The PDK used here is IHP SG13G2 with a modified .lib file: the timing, capacitance and power values were changed, while the .lef, .gds and wire RC files are unchanged. All results below are for the modified .lib, and differ from what the original PDK gives.

## src/rtl/dsm_pkg.sv

```systemverilog
// Shared types and defaults for the dsm_sync crosspoint switch.
// An entry selects one input port for one output port and enables it.
package dsm_pkg;

   localparam int N_IN_DEF  = 16;
   localparam int N_OUT_DEF = 16;
   localparam int DW_DEF    = 1;
   // Upper bound on the select width, so one entry type serves every N_IN up to 256.
   localparam int SEL_MAX_W = 8;

   typedef enum logic {
      IDLE  = 1'b0,
      CLEAR = 1'b1
   } state_t;

   typedef struct packed {
      logic                 en;
      logic [SEL_MAX_W-1:0] sel;
   } entry_t;

   function automatic int addr_w(input int n);
      return (n > 1) ? $clog2(n) : 1;
   endfunction

endpackage

```

## src/rtl/dsm_xpt_mux.sv

```systemverilog
// One output of the crosspoint: registered N_IN:1 mux of DW-bit ports,
// forced to zero when the routing entry is disabled.
module dsm_xpt_mux
   import dsm_pkg::*;
#(
   parameter int N_IN = N_IN_DEF,
   parameter int DW   = DW_DEF
) (
   input  logic               clk,
   input  logic               rst_n,
   input  entry_t             entry,
   input  logic [N_IN*DW-1:0] di,
   output logic [DW-1:0]      dout
);

   logic [DW-1:0] dout_d;
   logic [DW-1:0] dout_q;

   // NOTE: default assigned first so every path through the block drives dout_d; no latch.
   always_comb begin
      dout_d = '0;
      if (entry.en) begin
         for (int i = 0; i < N_IN; i++) begin
            if (entry.sel == SEL_MAX_W'(i)) dout_d = di[i*DW +: DW];
         end
      end
   end

   // NOTE: sequential state uses non-blocking assignments only.
   always_ff @(posedge clk or negedge rst_n) begin
      if (!rst_n) dout_q <= '0;
      else        dout_q <= dout_d;
   end

   assign dout = dout_q;

endmodule

```

## src/rtl/dsm_sync.sv

```systemverilog
// Frame-synchronous crosspoint switch: a shadow routing table is written entry by
// entry and copied whole into the active table on a FRAME strobe after LOAD.
module dsm_sync
   import dsm_pkg::*;
#(
   parameter int  N_IN  = N_IN_DEF,
   parameter int  N_OUT = N_OUT_DEF,
   parameter int  DW    = DW_DEF,
   localparam int SELW  = addr_w(N_IN),
   localparam int OAW   = addr_w(N_OUT)
) (
   input  logic                CLK,
   input  logic                RES_N,
   input  logic                CS,
   input  logic                CNFG,
   input  logic                LOAD,
   input  logic                RES,
   input  logic                FRAME,
   input  logic [SELW-1:0]     In_add,
   input  logic [OAW-1:0]      out_add,
   input  logic                EN,
   input  logic [N_IN*DW-1:0]  di,
   output logic [N_OUT*DW-1:0] dout,
   output logic                BUSY,
   output logic                PEND,
   output logic                ERR
);

   state_t         state_q, state_d;
   logic [OAW-1:0] idx_q, idx_d;
   logic           pend_q, pend_d;
   logic           err_q, err_d;
   entry_t         shadow_q [N_OUT];
   entry_t         shadow_d [N_OUT];
   entry_t         active_q [N_OUT];
   entry_t         active_d [N_OUT];

   logic busy, res_cmd, wr_req, range_ok, xfer;

   always_comb begin
      busy     = (state_q == CLEAR);
      res_cmd  = CS & RES;
      wr_req   = CS & CNFG & ~res_cmd;
      range_ok = (int'(out_add) < N_OUT) && (int'(In_add) < N_IN);
      xfer     = (pend_q | (CS & LOAD)) & FRAME & ~busy;

      state_d  = state_q;
      idx_d    = idx_q;
      pend_d   = pend_q;
      err_d    = err_q;
      shadow_d = shadow_q;
      active_d = active_q;

      // The transfer copies shadow_q, so a write on the same edge lands in shadow only.
      if (xfer) begin
         active_d = shadow_q;
         pend_d   = 1'b0;
      end else if (CS & LOAD) begin
         pend_d   = 1'b1;
      end

      if (res_cmd) begin
         state_d = CLEAR;
         idx_d   = '0;
         err_d   = 1'b0;
      end else if (busy) begin
         shadow_d[idx_q] = '0;
         if (int'(idx_q) == N_OUT - 1) state_d = IDLE;
         else                          idx_d   = idx_q + 1'b1;
      end

      if (wr_req) begin
         if (busy || !range_ok) begin
            err_d = 1'b1;
         end else begin
            shadow_d[out_add].en  = EN;
            shadow_d[out_add].sel = SEL_MAX_W'(In_add);
         end
      end
   end

   // NOTE: both tables are reset because they must read as zero while RES_N is low.
   always_ff @(posedge CLK or negedge RES_N) begin
      if (!RES_N) begin
         state_q  <= IDLE;
         idx_q    <= '0;
         pend_q   <= 1'b0;
         err_q    <= 1'b0;
         shadow_q <= '{default: '0};
         active_q <= '{default: '0};
      end else begin
         state_q  <= state_d;
         idx_q    <= idx_d;
         pend_q   <= pend_d;
         err_q    <= err_d;
         shadow_q <= shadow_d;
         active_q <= active_d;
      end
   end

   for (genvar o = 0; o < N_OUT; o++) begin : g_out
      dsm_xpt_mux #(
         .N_IN (N_IN),
         .DW   (DW)
      ) u_mux (
         .clk   (CLK),
         .rst_n (RES_N),
         .entry (active_q[o]),
         .di    (di),
         .dout  (dout[o*DW +: DW])
      );
   end

   assign BUSY = busy;
   assign PEND = pend_q;
   assign ERR  = err_q;

endmodule

```

## config.mk

```make
export PLATFORM = ihp-sg13g2
export DESIGN_NAME = dsm_sync
export DESIGN_NICKNAME = d
export VERILOG_FILES = /design/src/rtl/dsm_pkg.sv /design/src/rtl/dsm_xpt_mux.sv /design/src/rtl/dsm_sync.sv
export SDC_FILE = /design/constraint.sdc
export NUM_CORES = 1
export LEC_CHECK = 0
export ABC_AREA = 1
export BUFFER_PORTS_ARGS = -buffer_cell sg13g2_buf_2
export CAP_MARGIN = 20
export CORE_MARGIN = 20
export CORE_UTILIZATION = 40
export DETAILED_ROUTE_END_ITERATION = 6
export LIB_FILES = /design/modified/sg13g2_stdcell_typ_1p20V_25C.lib
export PLACE_DENSITY = 0.69
export SLEW_MARGIN = 10
export SYNTH_ARGS = -nofsm -noshare
export SYNTH_HDL_FRONTEND = slang
export SYNTH_SLANG_ARGS = --single-unit
```

## constraint.sdc

```tcl
create_clock -name CLK -period 1 [get_ports CLK]
set_clock_uncertainty 0.2 [all_clocks]
set_input_delay 0.05 -clock CLK [delete_from_list [all_inputs] [get_ports CLK]]
set_output_delay 0.05 -clock CLK [all_outputs]
set_load 0.02 [all_outputs]
```

## ihp-sg13g2_excerpts/config.mk

```make
# Some lines of ihp-sg13g2/config.mk
# The design's config.mk overrides what is set with ?=.
export DONT_USE_CELLS += \
sg13g2_lgcp_1 \
sg13g2_sighold \
sg13g2_slgcp_1 \
sg13g2_dfrbp_2
export IO_PLACER_V ?= Metal2
export IO_PLACER_H ?= Metal3
export MIN_ROUTING_LAYER    ?= Metal2
export MAX_ROUTING_LAYER    ?= Metal5
```

## ihp-sg13g2_excerpts/tech.lef

```lef
# Some lines of ihp-sg13g2/lef/sg13g2_tech.lef
LAYER Metal1
  TYPE ROUTING ;
  DIRECTION HORIZONTAL ;
  PITCH 0.42 ;
  WIDTH 0.16 ;
END Metal1
LAYER Metal2
  TYPE ROUTING ;
  DIRECTION VERTICAL ;
  PITCH 0.48 ;
  WIDTH 0.20 ;
END Metal2
LAYER Metal3
  TYPE ROUTING ;
  DIRECTION HORIZONTAL ;
  PITCH 0.42 ;
  WIDTH 0.20 ;
END Metal3
LAYER Metal4
  TYPE ROUTING ;
  DIRECTION VERTICAL ;
  PITCH 0.48 ;
  WIDTH 0.20 ;
END Metal4
LAYER Metal5
  TYPE ROUTING ;
  DIRECTION HORIZONTAL ;
  PITCH 0.42 ;
  WIDTH 0.20 ;
END Metal5
# Some lines of ihp-sg13g2/lef/sg13g2_stdcell.lef
SITE CoreSite
  CLASS CORE ;
  SIZE 0.48 BY 3.78 ;
END CoreSite
```

## ihp-sg13g2_excerpts/setRC.tcl

```tcl
# Some lines of ihp-sg13g2/setRC.tcl
# kohm/um and pF/um, for estimates until the routed wires are extracted.
set_layer_rc -layer Metal2 -resistance 2.53519E-03 -capacitance 1.69121E-04
set_layer_rc -layer Metal3 -resistance 1.54329E-03 -capacitance 1.82832E-04
set_layer_rc -layer Metal4 -resistance 6.31424E-04 -capacitance 1.66454E-04
set_layer_rc -layer Metal5 -resistance 6.84051E-04 -capacitance 8.57431E-05
set_wire_rc -signal -resistance 2.07259E-03 -capacitance 1.73072E-04
set_wire_rc -clock -resistance 2.48603E-03 -capacitance 1.44812E-04
```

## ihp-sg13g2_excerpts/modified/cells.lib

```liberty
/* Modified .lib (not the original IHP SG13G2 values) */
/* An excerpt, not the whole library; the values are the modified ones that the flow read. It holds,
   for a selection of cell families, the type with the most instances after synthesis (run 1). It
   also covers part of the worst setup path after layout (run 1). Some of that path's arcs have
   their delay table, with only the index points near the path's slews and loads. Of an arc's
   conditions, only those that set its delay on the path are kept. Further tables are examples, with
   their first few index points only. Everything else is left out. */
/* /design/modified/sg13g2_stdcell_typ_1p20V_25C.lib (modified) */
library (sg13g2_stdcell_typ_1p20V_25C) {
  delay_model : table_lookup;
  capacitive_load_unit (1,pf);
  leakage_power_unit : "1pW";
  time_unit : "1ns";
  voltage_unit : "1V";
  nom_voltage : 1.2;
  power_lut_template (POWER_7x7ds1) {
    variable_1 : input_transition_time;
    variable_2 : total_output_net_capacitance;
  }
  lu_table_template (TIMING_DELAY_7x7ds1) {
    variable_1 : input_net_transition;
    variable_2 : total_output_net_capacitance;
  }
  power_lut_template (passive_POWER_7x1ds1) {
    variable_1 : input_transition_time;
  }
  cell (sg13g2_a21oi_1) {
    area : 9.072;
    cell_leakage_power : 70.9757;
    pin (Y) {
      direction : "output";
      function : "!((A1*A2)+B1)";
      timing () {
        related_pin : "A1";
        timing_sense : negative_unate;
        timing_type : combinational;
        cell_rise (TIMING_DELAY_7x7ds1) {
          index_1 ("0.0186, 0.0966, 0.174");
          index_2 ("0.001, 0.0234, 0.039");
          values ( \
            "0.032368, 0.123305, 0.185428", \
            "0.050127, 0.145702, 0.208117", \
            "0.0598483, 0.164532, 0.227741" \
          );
        }
      }
    }
    pin (A1) {
      direction : "input";
      capacitance : 0.00298378;
      rise_capacitance : 0.00295606;
      fall_capacitance : 0.0030115;
    }
    pin (A2) {
      direction : "input";
      capacitance : 0.003019;
      rise_capacitance : 0.00306486;
      fall_capacitance : 0.00297313;
    }
    pin (B1) {
      direction : "input";
      capacitance : 0.00284951;
      rise_capacitance : 0.00291931;
      fall_capacitance : 0.00277971;
    }
  }
  cell (sg13g2_and3_1) {
    area : 12.7008;
    cell_leakage_power : 98.2635;
    pin (X) {
      direction : "output";
      function : "(A*B*C)";
      timing () {
        related_pin : "A";
        timing_sense : positive_unate;
        timing_type : combinational;
        cell_rise (TIMING_DELAY_7x7ds1) {
          index_1 ("0.0186, 0.0966, 0.174");
          index_2 ("0.001, 0.0234, 0.039");
          values ( \
            "0.0566373, 0.10427, 0.131967", \
            "0.076671, 0.124625, 0.152503", \
            "0.0912549, 0.140176, 0.168068" \
          );
        }
      }
    }
    pin (A) {
      direction : "input";
      capacitance : 0.00322036;
      rise_capacitance : 0.00321132;
      fall_capacitance : 0.00322939;
    }
    pin (B) {
      direction : "input";
      capacitance : 0.0031933;
      rise_capacitance : 0.00324679;
      fall_capacitance : 0.00313981;
    }
    pin (C) {
      direction : "input";
      capacitance : 0.00320355;
      rise_capacitance : 0.00327229;
      fall_capacitance : 0.0031348;
    }
  }
  cell (sg13g2_buf_1) {
    area : 7.2576;
    cell_leakage_power : 62.8807;
    pin (X) {
      direction : "output";
      function : "A";
    }
    pin (A) {
      direction : "input";
      capacitance : 0.0024671;
      rise_capacitance : 0.00249908;
      fall_capacitance : 0.00243511;
    }
  }
  cell (sg13g2_buf_2) {
    area : 9.072;
    pin (X) {
      direction : "output";
      function : "A";
      timing () {
        related_pin : "A";
        timing_sense : positive_unate;
        timing_type : combinational;
        cell_fall (TIMING_DELAY_7x7ds1) {
          index_1 ("0.0186, 0.0966, 0.174");
          index_2 ("0.001, 0.0468");
          values ( \
            "0.0494486, 0.0992801", \
            "0.0788362, 0.129721", \
            "0.0981574, 0.150585" \
          );
        }
      }
    }
    pin (A) {
      direction : "input";
      capacitance : 0.00285499;
      rise_capacitance : 0.00290267;
      fall_capacitance : 0.00280732;
    }
  }
  cell (sg13g2_dfrbpq_1) {
    area : 48.9888;
    cell_leakage_power : 413.518;
    pin (Q) {
      direction : "output";
      function : "IQ";
    }
    pin (CLK) {
      direction : "input";
      capacitance : 0.00360058;
      rise_capacitance : 0.00386016;
      fall_capacitance : 0.00329775;
      internal_power () {
        rise_power (passive_POWER_7x1ds1) {
          index_1 ("0.0186, 0.0966, 0.174");
          values ( \
            "0.00706995, 0.00682272, 0.00683962" \
          );
        }
      }
    }
    pin (D) {
      direction : "input";
      capacitance : 0.00184551;
      rise_capacitance : 0.00183239;
      fall_capacitance : 0.00185864;
    }
    pin (RESET_B) {
      direction : "input";
      capacitance : 0.00661266;
      rise_capacitance : 0.00662557;
      fall_capacitance : 0.00660189;
    }
    ff (IQ,IQN) {
      clear : "RESET_B'";
      clocked_on : "CLK";
      next_state : "D";
    }
  }
  cell (sg13g2_dfrbpq_2) {
    area : 50.8032;
    pin (Q) {
      direction : "output";
      function : "IQ";
      timing () {
        related_pin : "CLK";
        timing_sense : non_unate;
        timing_type : rising_edge;
        cell_fall (TIMING_DELAY_7x7ds1) {
          index_1 ("0.0186, 0.0966");
          index_2 ("0.001, 0.0468");
          values ( \
            "0.133437, 0.183335", \
            "0.163498, 0.213339" \
          );
        }
      }
    }
    pin (CLK) {
      direction : "input";
      capacitance : 0.00361278;
      rise_capacitance : 0.00387279;
      fall_capacitance : 0.00330942;
    }
    pin (D) {
      direction : "input";
      capacitance : 0.00185026;
      rise_capacitance : 0.00183733;
      fall_capacitance : 0.00186321;
    }
    pin (RESET_B) {
      direction : "input";
      capacitance : 0.00666994;
      rise_capacitance : 0.0066834;
      fall_capacitance : 0.00665872;
    }
    ff (IQ,IQN) {
      clear : "RESET_B'";
      clocked_on : "CLK";
      next_state : "D";
    }
  }
  cell (sg13g2_inv_1) {
    area : 5.4432;
    cell_leakage_power : 46.6224;
    pin (Y) {
      direction : "output";
      function : "!(A)";
      timing () {
        related_pin : "A";
        timing_sense : negative_unate;
        timing_type : combinational;
        cell_rise (TIMING_DELAY_7x7ds1) {
          index_1 ("0.0186, 0.0966");
          index_2 ("0.001, 0.0234");
          values ( \
            "0.0150122, 0.0619747", \
            "0.0290784, 0.0929867" \
          );
        }
      }
    }
    pin (A) {
      direction : "input";
      capacitance : 0.00332624;
      rise_capacitance : 0.00338627;
      fall_capacitance : 0.00326622;
    }
  }
  cell (sg13g2_mux2_1) {
    area : 18.144;
    cell_leakage_power : 147.803;
    pin (X) {
      direction : "output";
      function : "(!S*A0)+(S*A1)";
      timing () {
        related_pin : "A0";
        timing_sense : positive_unate;
        timing_type : combinational;
        cell_rise (TIMING_DELAY_7x7ds1) {
          index_1 ("0.0186, 0.0966, 0.174");
          index_2 ("0.001, 0.0234, 0.039");
          values ( \
            "0.0451022, 0.0854183, 0.11076", \
            "0.0653764, 0.105882, 0.131279", \
            "0.0791729, 0.120189, 0.145667" \
          );
        }
      }
    }
    pin (A0) {
      direction : "input";
      capacitance : 0.00308641;
      rise_capacitance : 0.00313354;
      fall_capacitance : 0.00303927;
    }
    pin (A1) {
      direction : "input";
      capacitance : 0.00320192;
      rise_capacitance : 0.00324886;
      fall_capacitance : 0.00315498;
    }
    pin (S) {
      direction : "input";
      capacitance : 0.00560584;
      rise_capacitance : 0.00565721;
      fall_capacitance : 0.00555447;
    }
  }
  cell (sg13g2_nand2_1) {
    area : 7.2576;
    cell_leakage_power : 50.3723;
    pin (Y) {
      direction : "output";
      function : "!(A*B)";
      internal_power () {
        related_pin : "B";
        rise_power (POWER_7x7ds1) {
          index_1 ("0.0186, 0.0966, 0.174");
          index_2 ("0.001, 0.0234, 0.039");
          values ( \
            "0.00151534, 0.00162995, 0.00161078", \
            "0.00139683, 0.0015242, 0.00152824", \
            "0.00148721, 0.0014763, 0.00150512" \
          );
        }
      }
    }
    pin (A) {
      direction : "input";
      capacitance : 0.00383829;
      rise_capacitance : 0.00389376;
      fall_capacitance : 0.00378281;
    }
    pin (B) {
      direction : "input";
      capacitance : 0.0039609;
      rise_capacitance : 0.00411772;
      fall_capacitance : 0.00380407;
    }
  }
  cell (sg13g2_nand3_1) {
    area : 9.072;
    pin (Y) {
      direction : "output";
      function : "!(A*B*C)";
      timing () {
        related_pin : "A";
        timing_sense : negative_unate;
        timing_type : combinational;
        cell_fall (TIMING_DELAY_7x7ds1) {
          index_1 ("0.0186, 0.0966");
          index_2 ("0.001, 0.0234");
          values ( \
            "0.03119, 0.127973", \
            "0.0492886, 0.154128" \
          );
        }
      }
    }
    pin (A) {
      direction : "input";
      capacitance : 0.00383009;
      rise_capacitance : 0.00387793;
      fall_capacitance : 0.00378225;
    }
    pin (B) {
      direction : "input";
      capacitance : 0.00400262;
      rise_capacitance : 0.00414283;
      fall_capacitance : 0.00386241;
    }
    pin (C) {
      direction : "input";
      capacitance : 0.0039623;
      rise_capacitance : 0.00412333;
      fall_capacitance : 0.00380126;
    }
  }
  cell (sg13g2_nor2_1) {
    area : 7.2576;
    cell_leakage_power : 45.6079;
    pin (Y) {
      direction : "output";
      function : "!(A+B)";
    }
    pin (A) {
      direction : "input";
      capacitance : 0.00431777;
      rise_capacitance : 0.0042773;
      fall_capacitance : 0.00435824;
    }
    pin (B) {
      direction : "input";
      capacitance : 0.00414507;
      rise_capacitance : 0.00424973;
      fall_capacitance : 0.00404038;
    }
  }
  cell (sg13g2_nor2_2) {
    area : 10.8864;
    pin (Y) {
      direction : "output";
      function : "!(A+B)";
      timing () {
        related_pin : "A";
        timing_sense : negative_unate;
        timing_type : combinational;
        cell_rise (TIMING_DELAY_7x7ds1) {
          index_1 ("0.0186, 0.0966");
          index_2 ("0.039, 0.0648");
          values ( \
            "0.106092, 0.158369", \
            "0.128136, 0.180708" \
          );
        }
      }
    }
    pin (A) {
      direction : "input";
      capacitance : 0.00824071;
      rise_capacitance : 0.00817579;
      fall_capacitance : 0.00830564;
    }
    pin (B) {
      direction : "input";
      capacitance : 0.00795813;
      rise_capacitance : 0.00816659;
      fall_capacitance : 0.00774966;
    }
  }
  cell (sg13g2_o21ai_1) {
    area : 9.072;
    cell_leakage_power : 106.378;
    pin (Y) {
      direction : "output";
      function : "!((A1+A2)*B1)";
      timing () {
        related_pin : "B1";
        timing_sense : negative_unate;
        timing_type : combinational;
        when : "(!A1 * A2)";
        cell_fall (TIMING_DELAY_7x7ds1) {
          index_1 ("0.0186, 0.0966");
          index_2 ("0.001, 0.0234, 0.039");
          values ( \
            "0.0161822, 0.0664731, 0.100533", \
            "0.0271989, 0.0873996, 0.121972" \
          );
        }
      }
      internal_power () {
        related_pin : "B1";
        rise_power (POWER_7x7ds1) {
          index_1 ("0.0186, 0.0966");
          index_2 ("0.001, 0.0234, 0.039");
          values ( \
            "0.0012083, 0.00157471, 0.00156927", \
            "0.00109887, 0.00140631, 0.00143412" \
          );
        }
      }
    }
    pin (A1) {
      direction : "input";
      capacitance : 0.003911;
      rise_capacitance : 0.00401845;
      fall_capacitance : 0.00380355;
    }
    pin (A2) {
      direction : "input";
      capacitance : 0.0038751;
      rise_capacitance : 0.00409195;
      fall_capacitance : 0.00365825;
    }
    pin (B1) {
      direction : "input";
      capacitance : 0.00372317;
      rise_capacitance : 0.00382756;
      fall_capacitance : 0.00361878;
    }
  }
}
```

(results with the modified .lib)
## Use of the excerpt's cells after synthesis (run 1)

Cells by type:

| library cell | count | area (um^2) |
|---|---|---|
| dfrbpq_1 | 311 | 15,235.5 |
| o21ai_1 | 304 | 2,757.9 |
| nand2_1 | 286 | 2,075.7 |
| inv_1 | 186 | 1,012.4 |
| nor2_1 | 149 | 1,081.4 |
| nand3_1 | 132 | 1,197.5 |
| buf_1 | 62 | 450.0 |
| a21oi_1 | 50 | 453.6 |
| buf_2 | 30 | 272.2 |
| mux2_1 | 21 | 381.0 |
| nor2_2 | 12 | 130.6 |
| and3_1 | 10 | 127.0 |
| types not in the excerpt (17) | 220 | 2,341.6 |
| total | 1,773 | 27,516.4 |

## Worst setup path after layout (run 1), arc by arc

Loads are pin plus wire capacitance. Wire resistance can move a delay away from a plain table lookup.

| start of the path | value |
|---|---|
| path type | flip-flop to flip-flop |
| launch clock arrival | 0.2533 ns |

Arc by arc:

| library cell | timing arc | transitions | input wire delay (ns) | slew at the input (ns) | load capacitance (pF) | cell delay (ns) |
|---|---|---|---|---|---|---|
| dfrbpq_2 | CLK->Q | rise->fall | 0.0000 | 0.0218 | 0.0168 | 0.1518 |
| buf_2 | A->X | fall->fall | 0.0002 | 0.0308 | 0.0177 | 0.0722 |
| nor2_2 | A->Y | fall->rise | 0.0001 | 0.0317 | 0.0418 | 0.1150 |
| buf_1 | A->X | rise->rise | 0.0007 | 0.1291 | 0.0048 | 0.0834 |
| nand3_1 | A->Y | rise->fall | 0.0000 | 0.0267 | 0.0056 | 0.0530 |
| buf_4 | A->X | fall->fall | 0.0001 | 0.0542 | 0.0196 | 0.0748 |
| buf_4 | A->X | fall->fall | 0.0004 | 0.0243 | 0.0374 | 0.0731 |
| nand3_1 | C->Y | fall->rise | 0.0002 | 0.0340 | 0.0046 | 0.0342 |
| o21ai_1 | B1->Y | rise->fall | 0.0000 | 0.0287 | 0.0046 | 0.0259 |

| end of the path | value |
|---|---|
| arrival | 0.9385 ns |
| data required time | 0.9536 ns |
| path slack | 0.0151 ns |

(results with the modified .lib)
==> flow_summary.json, run 1 <==
{
  "outcome": "finished, violations left",
  "violations": "hold timing",
  "clkSinkCount": 311,
  "synth_comb_area_leader": "simple AND/OR/NAND/NOR gates",
  "timing.critical_path.buf_inv": 4,
  "cp-start-kind": "register",
  "yosys.area.top_type_share_pct": 55.4,
  "drv_fanout": 0,
  "cts_buffers": 48,
  "path_cells": "buf_2 > nor2_2 > buf_1 > nand3_1 > buf_4 > buf_4 > nand3_1 > o21ai_1",
  "synth-xor-area-share_pct": 0,
  "required_ps": 950,
  "grt_usage_pct": 7.87,
  "yosysUniqueCellTypes": 29,
  "wl_per_cell_um": 27.4,
  "min_from": "CS",
  "num_vias": 13000,
  "h-tree-depth": 3,
  "worstSetupPathType": "reg -> reg",
  "die-width_um": 302,
  "p_total_mw": 32.2,
  "coreArea_mm2": 0.0674,
  "post-route-period-util_pct": 98.5,
  "leakagePower_nw": 1370,
  "muxShareOfSynthArea_pct": 1.38,
  "setup_violations": 0,
  "yosysTopAreaCell": "dfrbpq_1",
  "worstHoldPathCells": 6,
  "tightest_slew_ps": 231,
  "clk_path_buf_depth": 3,
  "ir_worst_vdd_mv": 19.4,
  "ys_seq_area_share_pct": 55.4,
  "fmax_mhz": 1020,
  "fin_setup_tns_ps": 0,
  "drv_slew": 0,
  "synth-simple-area-share_pct": 22.2,
  "drive_gt1_share_pct": 15.2,
  "period_needed_ps": 985,
  "clock_latency_ps": 250,
  "crit_slowest_cell": "dfrbpq_2",
  "whs_ps": -29.5,
  "path_max_fanout": 8,
  "start_util_pct": 40.8,
  "die_height_um": 302,
  "cts_tree": "done",
  "final_nets": 2067,
  "power.density_mw_per_mm2": 988,
  "hold_class": "in -> reg",
  "io_buffer_count": 50,
  "gp_congestion": 0.470,
  "nWellTaps": 0,
  "r2r_start": "BUSY",
  "fillCellCount": 3826,
  "rr_worst_depth": 8,
  "overflow": 0,
  "end_kind": "register",
  "cp-startpoint": "BUSY",
  "synthCells": 1773,
  "synth-compound-area-share_pct": 12.6,
  "slowest_delay_ps": 150,
  "grt_pass1_vias": 12600,
  "multiInputGateArea_mm2": 0.00998,
  "regArea_mm2": 0.0152,
  "grt_max_degree": 9,
  "rsz0062_at_grt": "true",
  "path_delay_family": "buffers and inverters",
  "drc": 0,
  "synth_most_common_cell": "dfrbpq_1",
  "synth_seq_cells": 311,
  "wl_mm": 55.8,
  "ant_nets": 0,
  "grt_pass1_wl_mm": 85.2,
  "rows": 68,
  "cap_viol_max_count": 0,
  "syn_area_mm2": 0.0275,
  "drtPass1Iterations": 5,
  "pin_count": 51,
  "synth_area_leaders": "dfrbpq_1 (55%), o21ai_1 (10%), nand2_1 (7.5%)",
  "yosysWarningCount": 1,
  "syn-num-nets": 1805,
  "vias_per_cell": 6.37,
  "cts_root_buf": "buf_8",
  "num_antenna_cells": 0,
  "synthFlopType": "dfrbpq_1",
  "final-hold-violation-count": 5,
  "clk_pin_slew_ps": 20,
  "drt_iter0_drc": 779,
  "area_growth_pct": 18.6,
  "hpwl_mm": 42.9,
  "worstReg2RegEnd": "shadow_q[12]",
  "maxSlewHeadroom_pct": 90.8,
  "synth_commonest_cells": "dfrbpq_1 (311), o21ai_1 (304), nand2_1 (286)",
  "holdPathEnd": "shadow_q[71]",
  "regToRegSetupSlack_ps": 20,
  "antenna_found_initial": 0,
  "die-area_mm2": 0.0914,
  "syn_area_per_cell_um2": 15.5,
  "cp_data_arrival_time_ps": 940
}
-- logic make-up (layout without fill, tap and decap cells) --
kind of cell | Yosys count | in the layout
flops | 311 | 311
simple gates | 748 | 748
buf+inv | 317 | 579
compound gates | 376 | 376
mux | 21 | 21
-- stage by stage --
stage | instances | worst slack [ps] | instance area (µm²) | utilization, %
after CTS | 2013 | 6.43 | 32200 | 47.9
after global placement | 1930 | -58.3 | 29700 | 44.0
after global routing | 2035 | -21.4 | 32600 | 48.4
final | 2035 | 15.1 | 32600 | 48.4
after detailed placement | 1930 | -54.4 | 29700 | 44.0
after floorplan | 1773 | 27.2 | 27500 | -
-- cells in the final DEF (no fill, tap or decap), types with 41 or more instances in the layout --
master | Yosys | routed
a21oi_1 | 50 | 49
buf_8 | 5 | 72
nor2_1 | 149 | 145
inv_1 | 186 | 179
nand2_1 | 286 | 284
nor3_1 | 128 | 126
o21ai_1 | 304 | 304
nand3_1 | 132 | 132
buf_1 | 62 | 95
buf_2 | 30 | 106
dfrbpq_1 | 311 | 310
buf_16 | 1 | 41
-- where the power goes --
part	switching, mW	internal [mW]
Sequential	1.62	13.7
Combinational	5.51	2.15
Clock	4.01	5.28
Total	11.1	21.1
-- repair_timing --
item                                   CTS  global route
resized for setup                        4            32
pin swaps                                1            21
hold buffers                            31             3
setup endpoints to repair               68           222
gates cloned                             0             0
endpoints found under the hold margin  185            49
setup buffers                            2            21
-- final cells by class --
cell class	count	share of cell area, %
Timing Repair Buffer	330	12.8
Inverter	199	3.62
Sequential cell	311	46.7
Clock buffer	50	6.26
Multi-Input combinational cell	1145	30.6
-- worst min-delay path: stages --
cell and delay (ps):
buf_2 60, nand3b_1 30, buf_4 80, nor2_2 60
nand3_1 70, o21ai_1 30
-- worst max-delay path by stage --
| stage | to | slack (ps) | cells past startpoint |
|---|---|---|---|
| 6_report | shadow_q[12] | 20 | 8 |
| 5_1_grt | shadow_q[9] | -20 | 8 |
| 4_1_cts | ERR | 6 | 7 |
| 3_5_place_dp | active_q[108] | -50 | 7 |
| 3_3_place_gp | active_q[108] | -60 | 7 |
| 2_1_floorplan | shadow_q[18] | 30 | 8 |
-- routing by layer --
| metal | track usage (%) | part of all wire [%] | routed length, µm | up-vias |
|---|---|---|---|---|
| Metal4 | 0.117 | 5.2 | 2910 | 14 |
| Metal2 | 18.9 | 50 | 27600 | 5868 |
| Metal1 | - | - | - | 6619 |
| Metal5 | 0 | 0.27 | 152 | - |
| Metal3 | 13.0 | 45 | 25100 | 460 |
-- flip-flops by register name (all words and copies together) (netlist names) --
signal	cells
BUSY	1
PEND	1
active_q	144
g_out.u_mux.dout	16
shadow_q	144
idx_q	4
ERR	1
(Power assumes the default switching activity.)
==> inputs of run 2 (changes only) <==
Settings changed: SYNTH_HIERARCHICAL from default to 1.
(results with the modified .lib)
==> flow_summary.json, run 2 <==
{
  "worstReg2RegEnd": "shadow_q[28]",
  "synth_comb_area_leader": "simple AND/OR/NAND/NOR gates",
  "syn_area_mm2": 0.0287,
  "worstHoldPathCells": 3,
  "regArea_mm2": 0.0152,
  "metal2_usage_pct": 20.0,
  "die_height_um": 308,
  "io_buffer_count": 50,
  "utilization_pct": 48.8,
  "syn-num-nets": 1749,
  "grt_pass1_vias": 13100,
  "area_growth_pct": 20.3,
  "outcome": "finished, violations left",
  "cap_viol_max_count": 0,
  "synth_seq_cells": 311,
  "p_sw_share_pct": 28.0,
  "synth-compound-area-share_pct": 12.7,
  "yosys.area.top_type_share_pct": 53.1,
  "holdPathEnd": "BUSY",
  "r2r_start": "BUSY",
  "overflow": 0,
  "cts_tree": "done",
  "final_nets": 2121,
  "placedInstanceArea_mm2": 0.0316,
  "ir_worst_vdd_mv": 12.4,
  "period_needed_ps": 1020,
  "fillCellCount": 3981,
  "hold_class": "in -> reg",
  "wl_per_cell_um": 28.4,
  "yosysUniqueCellTypes": 25,
  "die-area_mm2": 0.0947,
  "rr_worst_depth": 6,
  "worstSetupPathType": "in -> reg",
  "grt_pass1_wl_mm": 90.0,
  "clkSinkCount": 311,
  "drtPass1Iterations": 4,
  "power_frac_seq_pct": 48.2,
  "leakagePower_nw": 1440,
  "synth_area_leaders": "dfrbpq_1 (53%), o21ai_1 (8.8%), mux2_1 (6.5%)",
  "tightest_slew_ps": 191,
  "p_total_mw": 25.7,
  "synthCells": 1717,
  "grt_use_metal4_pct": 0.167,
  "path_max_fanout": 6,
  "metal3_usage_pct": 12.7,
  "whs_ps": -129,
  "h-tree-depth": 3,
  "clock_power_share_pct": 36.2,
  "syn_area_per_cell_um2": 16.7,
  "comb_power_share_pct": 15.6,
  "clk_pin_slew_ps": 20,
  "final_cell_mix": "dfrbpq_1 (310), o21ai_1 (278), nand2_1 (211), nand3_1 (168), buf_2 (151)",
  "rsz0062_at_grt": "true",
  "power.density_mw_per_mm2": 745,
  "min_from": "CS",
  "synth-simple-area-share_pct": 20.8,
  "drc": 0,
  "clock_latency_ps": 250,
  "violations": "hold timing, setup timing",
  "required_ps": 950,
  "setup_violations": 2,
  "start_util_pct": 40.5,
  "muxShareOfSynthArea_pct": 6.52,
  "vias_per_cell": 6.44,
  "final-hold-violation-count": 33,
  "grt_usage_pct": 8.03,
  "gp_congestion": 0.476,
  "nWellTaps": 0,
  "end_kind": "register",
  "drv_slew": 0,
  "p_int_mw": 18.5,
  "busiest_layer": "Metal2",
  "num_vias": 13500,
  "yosysTopAreaCell": "dfrbpq_1",
  "cp_data_arrival_time_ps": 970,
  "fmax_mhz": 980,
  "cts_root_buf": "buf_8",
  "cts_buffers": 48,
  "coreArea_mm2": 0.0707,
  "ys_seq_area_share_pct": 53.1,
  "multiInputGateArea_mm2": 0.0115,
  "switchingPower_mw": 7.20,
  "antenna_found_initial": 0,
  "yosysWarningCount": 19,
  "regToRegSetupSlack_ps": 30,
  "cp-start-kind": "input pin",
  "setup_slack_ps": -20.1,
  "drt_iter0_drc": 928,
  "synth_most_common_cell": "dfrbpq_1",
  "rows": 70,
  "layout_commonest_cell": "dfrbpq_1",
  "drive_gt1_share_pct": 22.8,
  "post-route-period-util_pct": 102,
  "ant_nets": 0,
  "synth_commonest_cells": "dfrbpq_1 (311), o21ai_1 (278), nand2_1 (211)",
  "clk_path_buf_depth": 3,
  "grt_max_degree": 9,
  "drv_fanout": 0,
  "pin_count": 51,
  "maxSlewHeadroom_pct": 92.4,
  "num_antenna_cells": 0,
  "hpwl_mm": 45.6,
  "synthFlopType": "dfrbpq_1",
  "die-width_um": 308,
  "cp-startpoint": "RES",
  "final_cell_area_mm2": 0.0345,
  "wl_mm": 59.3,
  "synth-xor-area-share_pct": 0
}
run 2: worst max path at each step:
stage                     to  slack (ps)  cells after the start
2_1_floorplan  active_q[101]          20                      8
3_3_place_gp   active_q[106]           9                      7
3_5_place_dp    active_q[86]        -160                      8
4_1_cts         shadow_q[28]           4                      6
5_1_grt         shadow_q[28]         -30                      9
6_report        shadow_q[28]         -20                      9
run 2: metrics by stage:
| step | setup slack (ps) | setup TNS, ps | hold WS (ps) | instances |
|---|---|---|---|---|
| finish | -20.1 | -23.9 | -129 | 2089 |
| floorplan | 20.4 | 0 | -72.4 | 1717 |
| CTS | 4.15 | 0 | -155 | 2077 |
| global route | -31.8 | -230 | -129 | 2089 |
| detailed placement | -159 | -1260 | 1.84 | 1996 |
| global placement | 8.76 | 0 | -0.841 | 1994 |
run 2: repair_timing:
item / in CTS / in global routing
resized for setup: 6 / 39
hold buffers: 31 / 1
endpoints found under the hold margin: 179 / 32
endpoints found under the setup margin: 11 / 170
setup buffers: 0 / 11
pin swaps: 1 / 7
run 2: final cells by class:
class / instances / share of cell area, %
flip-flops and latches: 311 / 44.2
repair buffers: 393 / 13.3
clock buffers: 50 / 5.92
inverters: 167 / 3.35
multi-input cells: 1168 / 33.3
run 2: worst max-delay path, cell delays in order:
cell and delay, ps:
dlygate4sd3_1 300, buf_2 90, inv_1 30, nand3_1 90, buf_2 90, nor2_2 60, buf_4 100, nand4_1 120
o21ai_1 40
run 2: per-layer routing:
metal	wire (µm)	share of wire (%)	up-vias
Metal2	30500	51	6159
Metal4	2980	5.0	0
Metal3	25800	44	432
Metal1	-	-	6861
Metal5	0	0	-
run 2: cell families (layout without fill, tap and decap cells):
logic type | Yosys count | after routing
simple gates | 686 | 686
mux | 103 | 103
compound gates | 379 | 379
buf+inv | 238 | 610
flops | 311 | 311
run 2: power by group through the flow:
stage	sequential [mW]	combinational (mW)	clock, mW
floorplan	12.3	2.05	0
global placement	12.4	3.53	0
detailed placement	12.5	3.61	0
CTS	12.4	3.73	9.36
global route	12.5	4.36	9.77
finish	12.4	4.00	9.30
==> inputs of run 3 (changes only) <==
Settings changed: PLACE_DENSITY 0.69 to default.
(results with the modified .lib)
==> flow_summary.json, run 3 (synthesis gave the netlist of run 2 again) <==
{
  "final_cell_area_mm2": 0.0349,
  "fin_setup_tns_ps": 0,
  "die-width_um": 308,
  "h-tree-depth": 3,
  "cp-start-kind": "input pin",
  "path_max_fanout": 8,
  "leakagePower_nw": 1430,
  "grt_use_metal4_pct": 0.0498,
  "setup_slack_ps": 7.69,
  "clock_latency_ps": 250,
  "hpwl_mm": 45.9,
  "multiInputGateArea_mm2": 0.0115,
  "cp_data_arrival_time_ps": 940,
  "tightest_slew_ps": 216,
  "rows": 70,
  "final_cell_mix": "dfrbpq_1 (308), o21ai_1 (278), nand2_1 (211), nand3_1 (168), buf_2 (130)",
  "outcome": "finished, violations left",
  "busiest_layer": "Metal2",
  "cts_root_buf": "buf_8",
  "timing.critical_path.buf_inv": 6,
  "num_vias": 13500,
  "required_ps": 950,
  "wl_mm": 60.0,
  "drive_gt1_share_pct": 23.3,
  "setup_violations": 0,
  "pre_cts_ws_ps": -43.1,
  "p_sw_share_pct": 28.1,
  "cts_buffers": 48,
  "period_needed_ps": 992,
  "end_kind": "register",
  "cts_tree": "done",
  "coreArea_mm2": 0.0707,
  "clock_power_share_pct": 36.5,
  "cap_viol_max_count": 0,
  "path_delay_family": "buffers and inverters",
  "power_frac_seq_pct": 48.3,
  "slowest_delay_ps": 300,
  "drv_fanout": 0,
  "drc": 0,
  "start_util_pct": 40.5,
  "place_inst": 1989,
  "metal3_usage_pct": 13.1,
  "p_int_mw": 18.4,
  "final_nets": 2118,
  "crit_slowest_cell": "dlygate4sd3_1",
  "placedInstanceArea_mm2": 0.0320,
  "violations": "hold timing",
  "rsz0062_at_grt": "true",
  "die_height_um": 308,
  "regArea_mm2": 0.0152,
  "gp_congestion": 0.463,
  "path_cells": "dlygate4sd3_1 > buf_2 > inv_1 > nor3_2 > inv_4 > buf_8 > nor2_2 > buf_4 > o21ai_1",
  "drtPass1Iterations": 4,
  "pin_count": 51,
  "post-route-period-util_pct": 99.2,
  "worstSetupPathType": "in -> reg",
  "whs_ps": -86.3,
  "vias_per_cell": 6.47,
  "clk_path_buf_depth": 3,
  "switchingPower_mw": 7.18,
  "hold_class": "in -> reg",
  "grt_pass1_wl_mm": 92.9,
  "drv_slew": 0,
  "num_antenna_cells": 0,
  "clk_pin_slew_ps": 20,
  "ant_nets": 0,
  "io_buffer_count": 50,
  "grt_max_degree": 9,
  "ir_worst_vdd_mv": 20.1,
  "grt_usage_pct": 8.24,
  "drt_iter0_drc": 710,
  "die-area_mm2": 0.0947,
  "comb_power_share_pct": 15.2,
  "nWellTaps": 0,
  "power.density_mw_per_mm2": 734,
  "wl_per_cell_um": 28.8,
  "layout_commonest_cell": "dfrbpq_1",
  "fillCellCount": 3978,
  "overflow": 0,
  "metal2_usage_pct": 20.5,
  "instances_no_fill": 2086,
  "grt_pass1_vias": 13500,
  "fmax_mhz": 1010,
  "final-hold-violation-count": 37,
  "maxSlewHeadroom_pct": 91.4,
  "clkSinkCount": 311,
  "area_growth_pct": 21.6,
  "antenna_found_initial": 0
}
run 3: worst reg2reg max path, stage delays in order, from the launching register on:
cell	delay, ps
dfrbpq_2	150
buf_4	80
nor3_2	90
inv_2	70
buf_2	90
nor2_2	50
buf_1	100
o21ai_1	40
run 3: area by class of cell:
class                           count  area share (%)
Clock buffer                       50            5.86
Inverter                          167            3.32
Multi-Input combinational cell   1168            33.0
Sequential cell                   311            43.7
Timing Repair Buffer              390            14.1
run 3: final timing paths:
check | from | end | slack (ps) | cells after the start
min in group asynchronous | RES_N | active_q[75] | 20 | 3
max reg2reg | BUSY | shadow_q[84] | 40 | 7
min | CNFG | shadow_q[12] | -90 | 6
min reg2reg | shadow_q[77] | shadow_q[77] | 10 | 2
max in group asynchronous | RES_N | active_q[37] | 30 | 4
max | out_add[1] | shadow_q[80] | 8 | 9
run 3: power groups by stage:
stage                     sequential [mW]  clock [mW]  combinational, mW
after floorplan                      12.3           0               2.05
after global placement               12.4           0               3.64
final                                12.4        9.34               3.88
after detailed placement             12.4           0               3.69
after CTS                            12.4        9.42               3.81
after global routing                 12.5        9.85               4.27
run 3: routing by layer:
metal | part of all wire (%) | wire length (µm)
Metal3 | 44 | 26600
Metal4 | 4.1 | 2470
Metal5 | 0.13 | 78
Metal2 | 51 | 30900
run 3: metrics by stage:
stage               power, mW  util [%]
global route             26.6      49.3
finish                   25.6      49.3
floorplan                14.4         -
detailed placement       16.1      45.3
global placement         16.1      45.2
CTS                      25.6      49.0
run 3: repair_timing:
item,CTS,global route
endpoints found under the hold margin,147,57
cloned,0,0
setup buffers,0,13
gates resized for setup,7,36
hold buffers,34,1
pin swaps,1,7
setup endpoints to repair,86,172
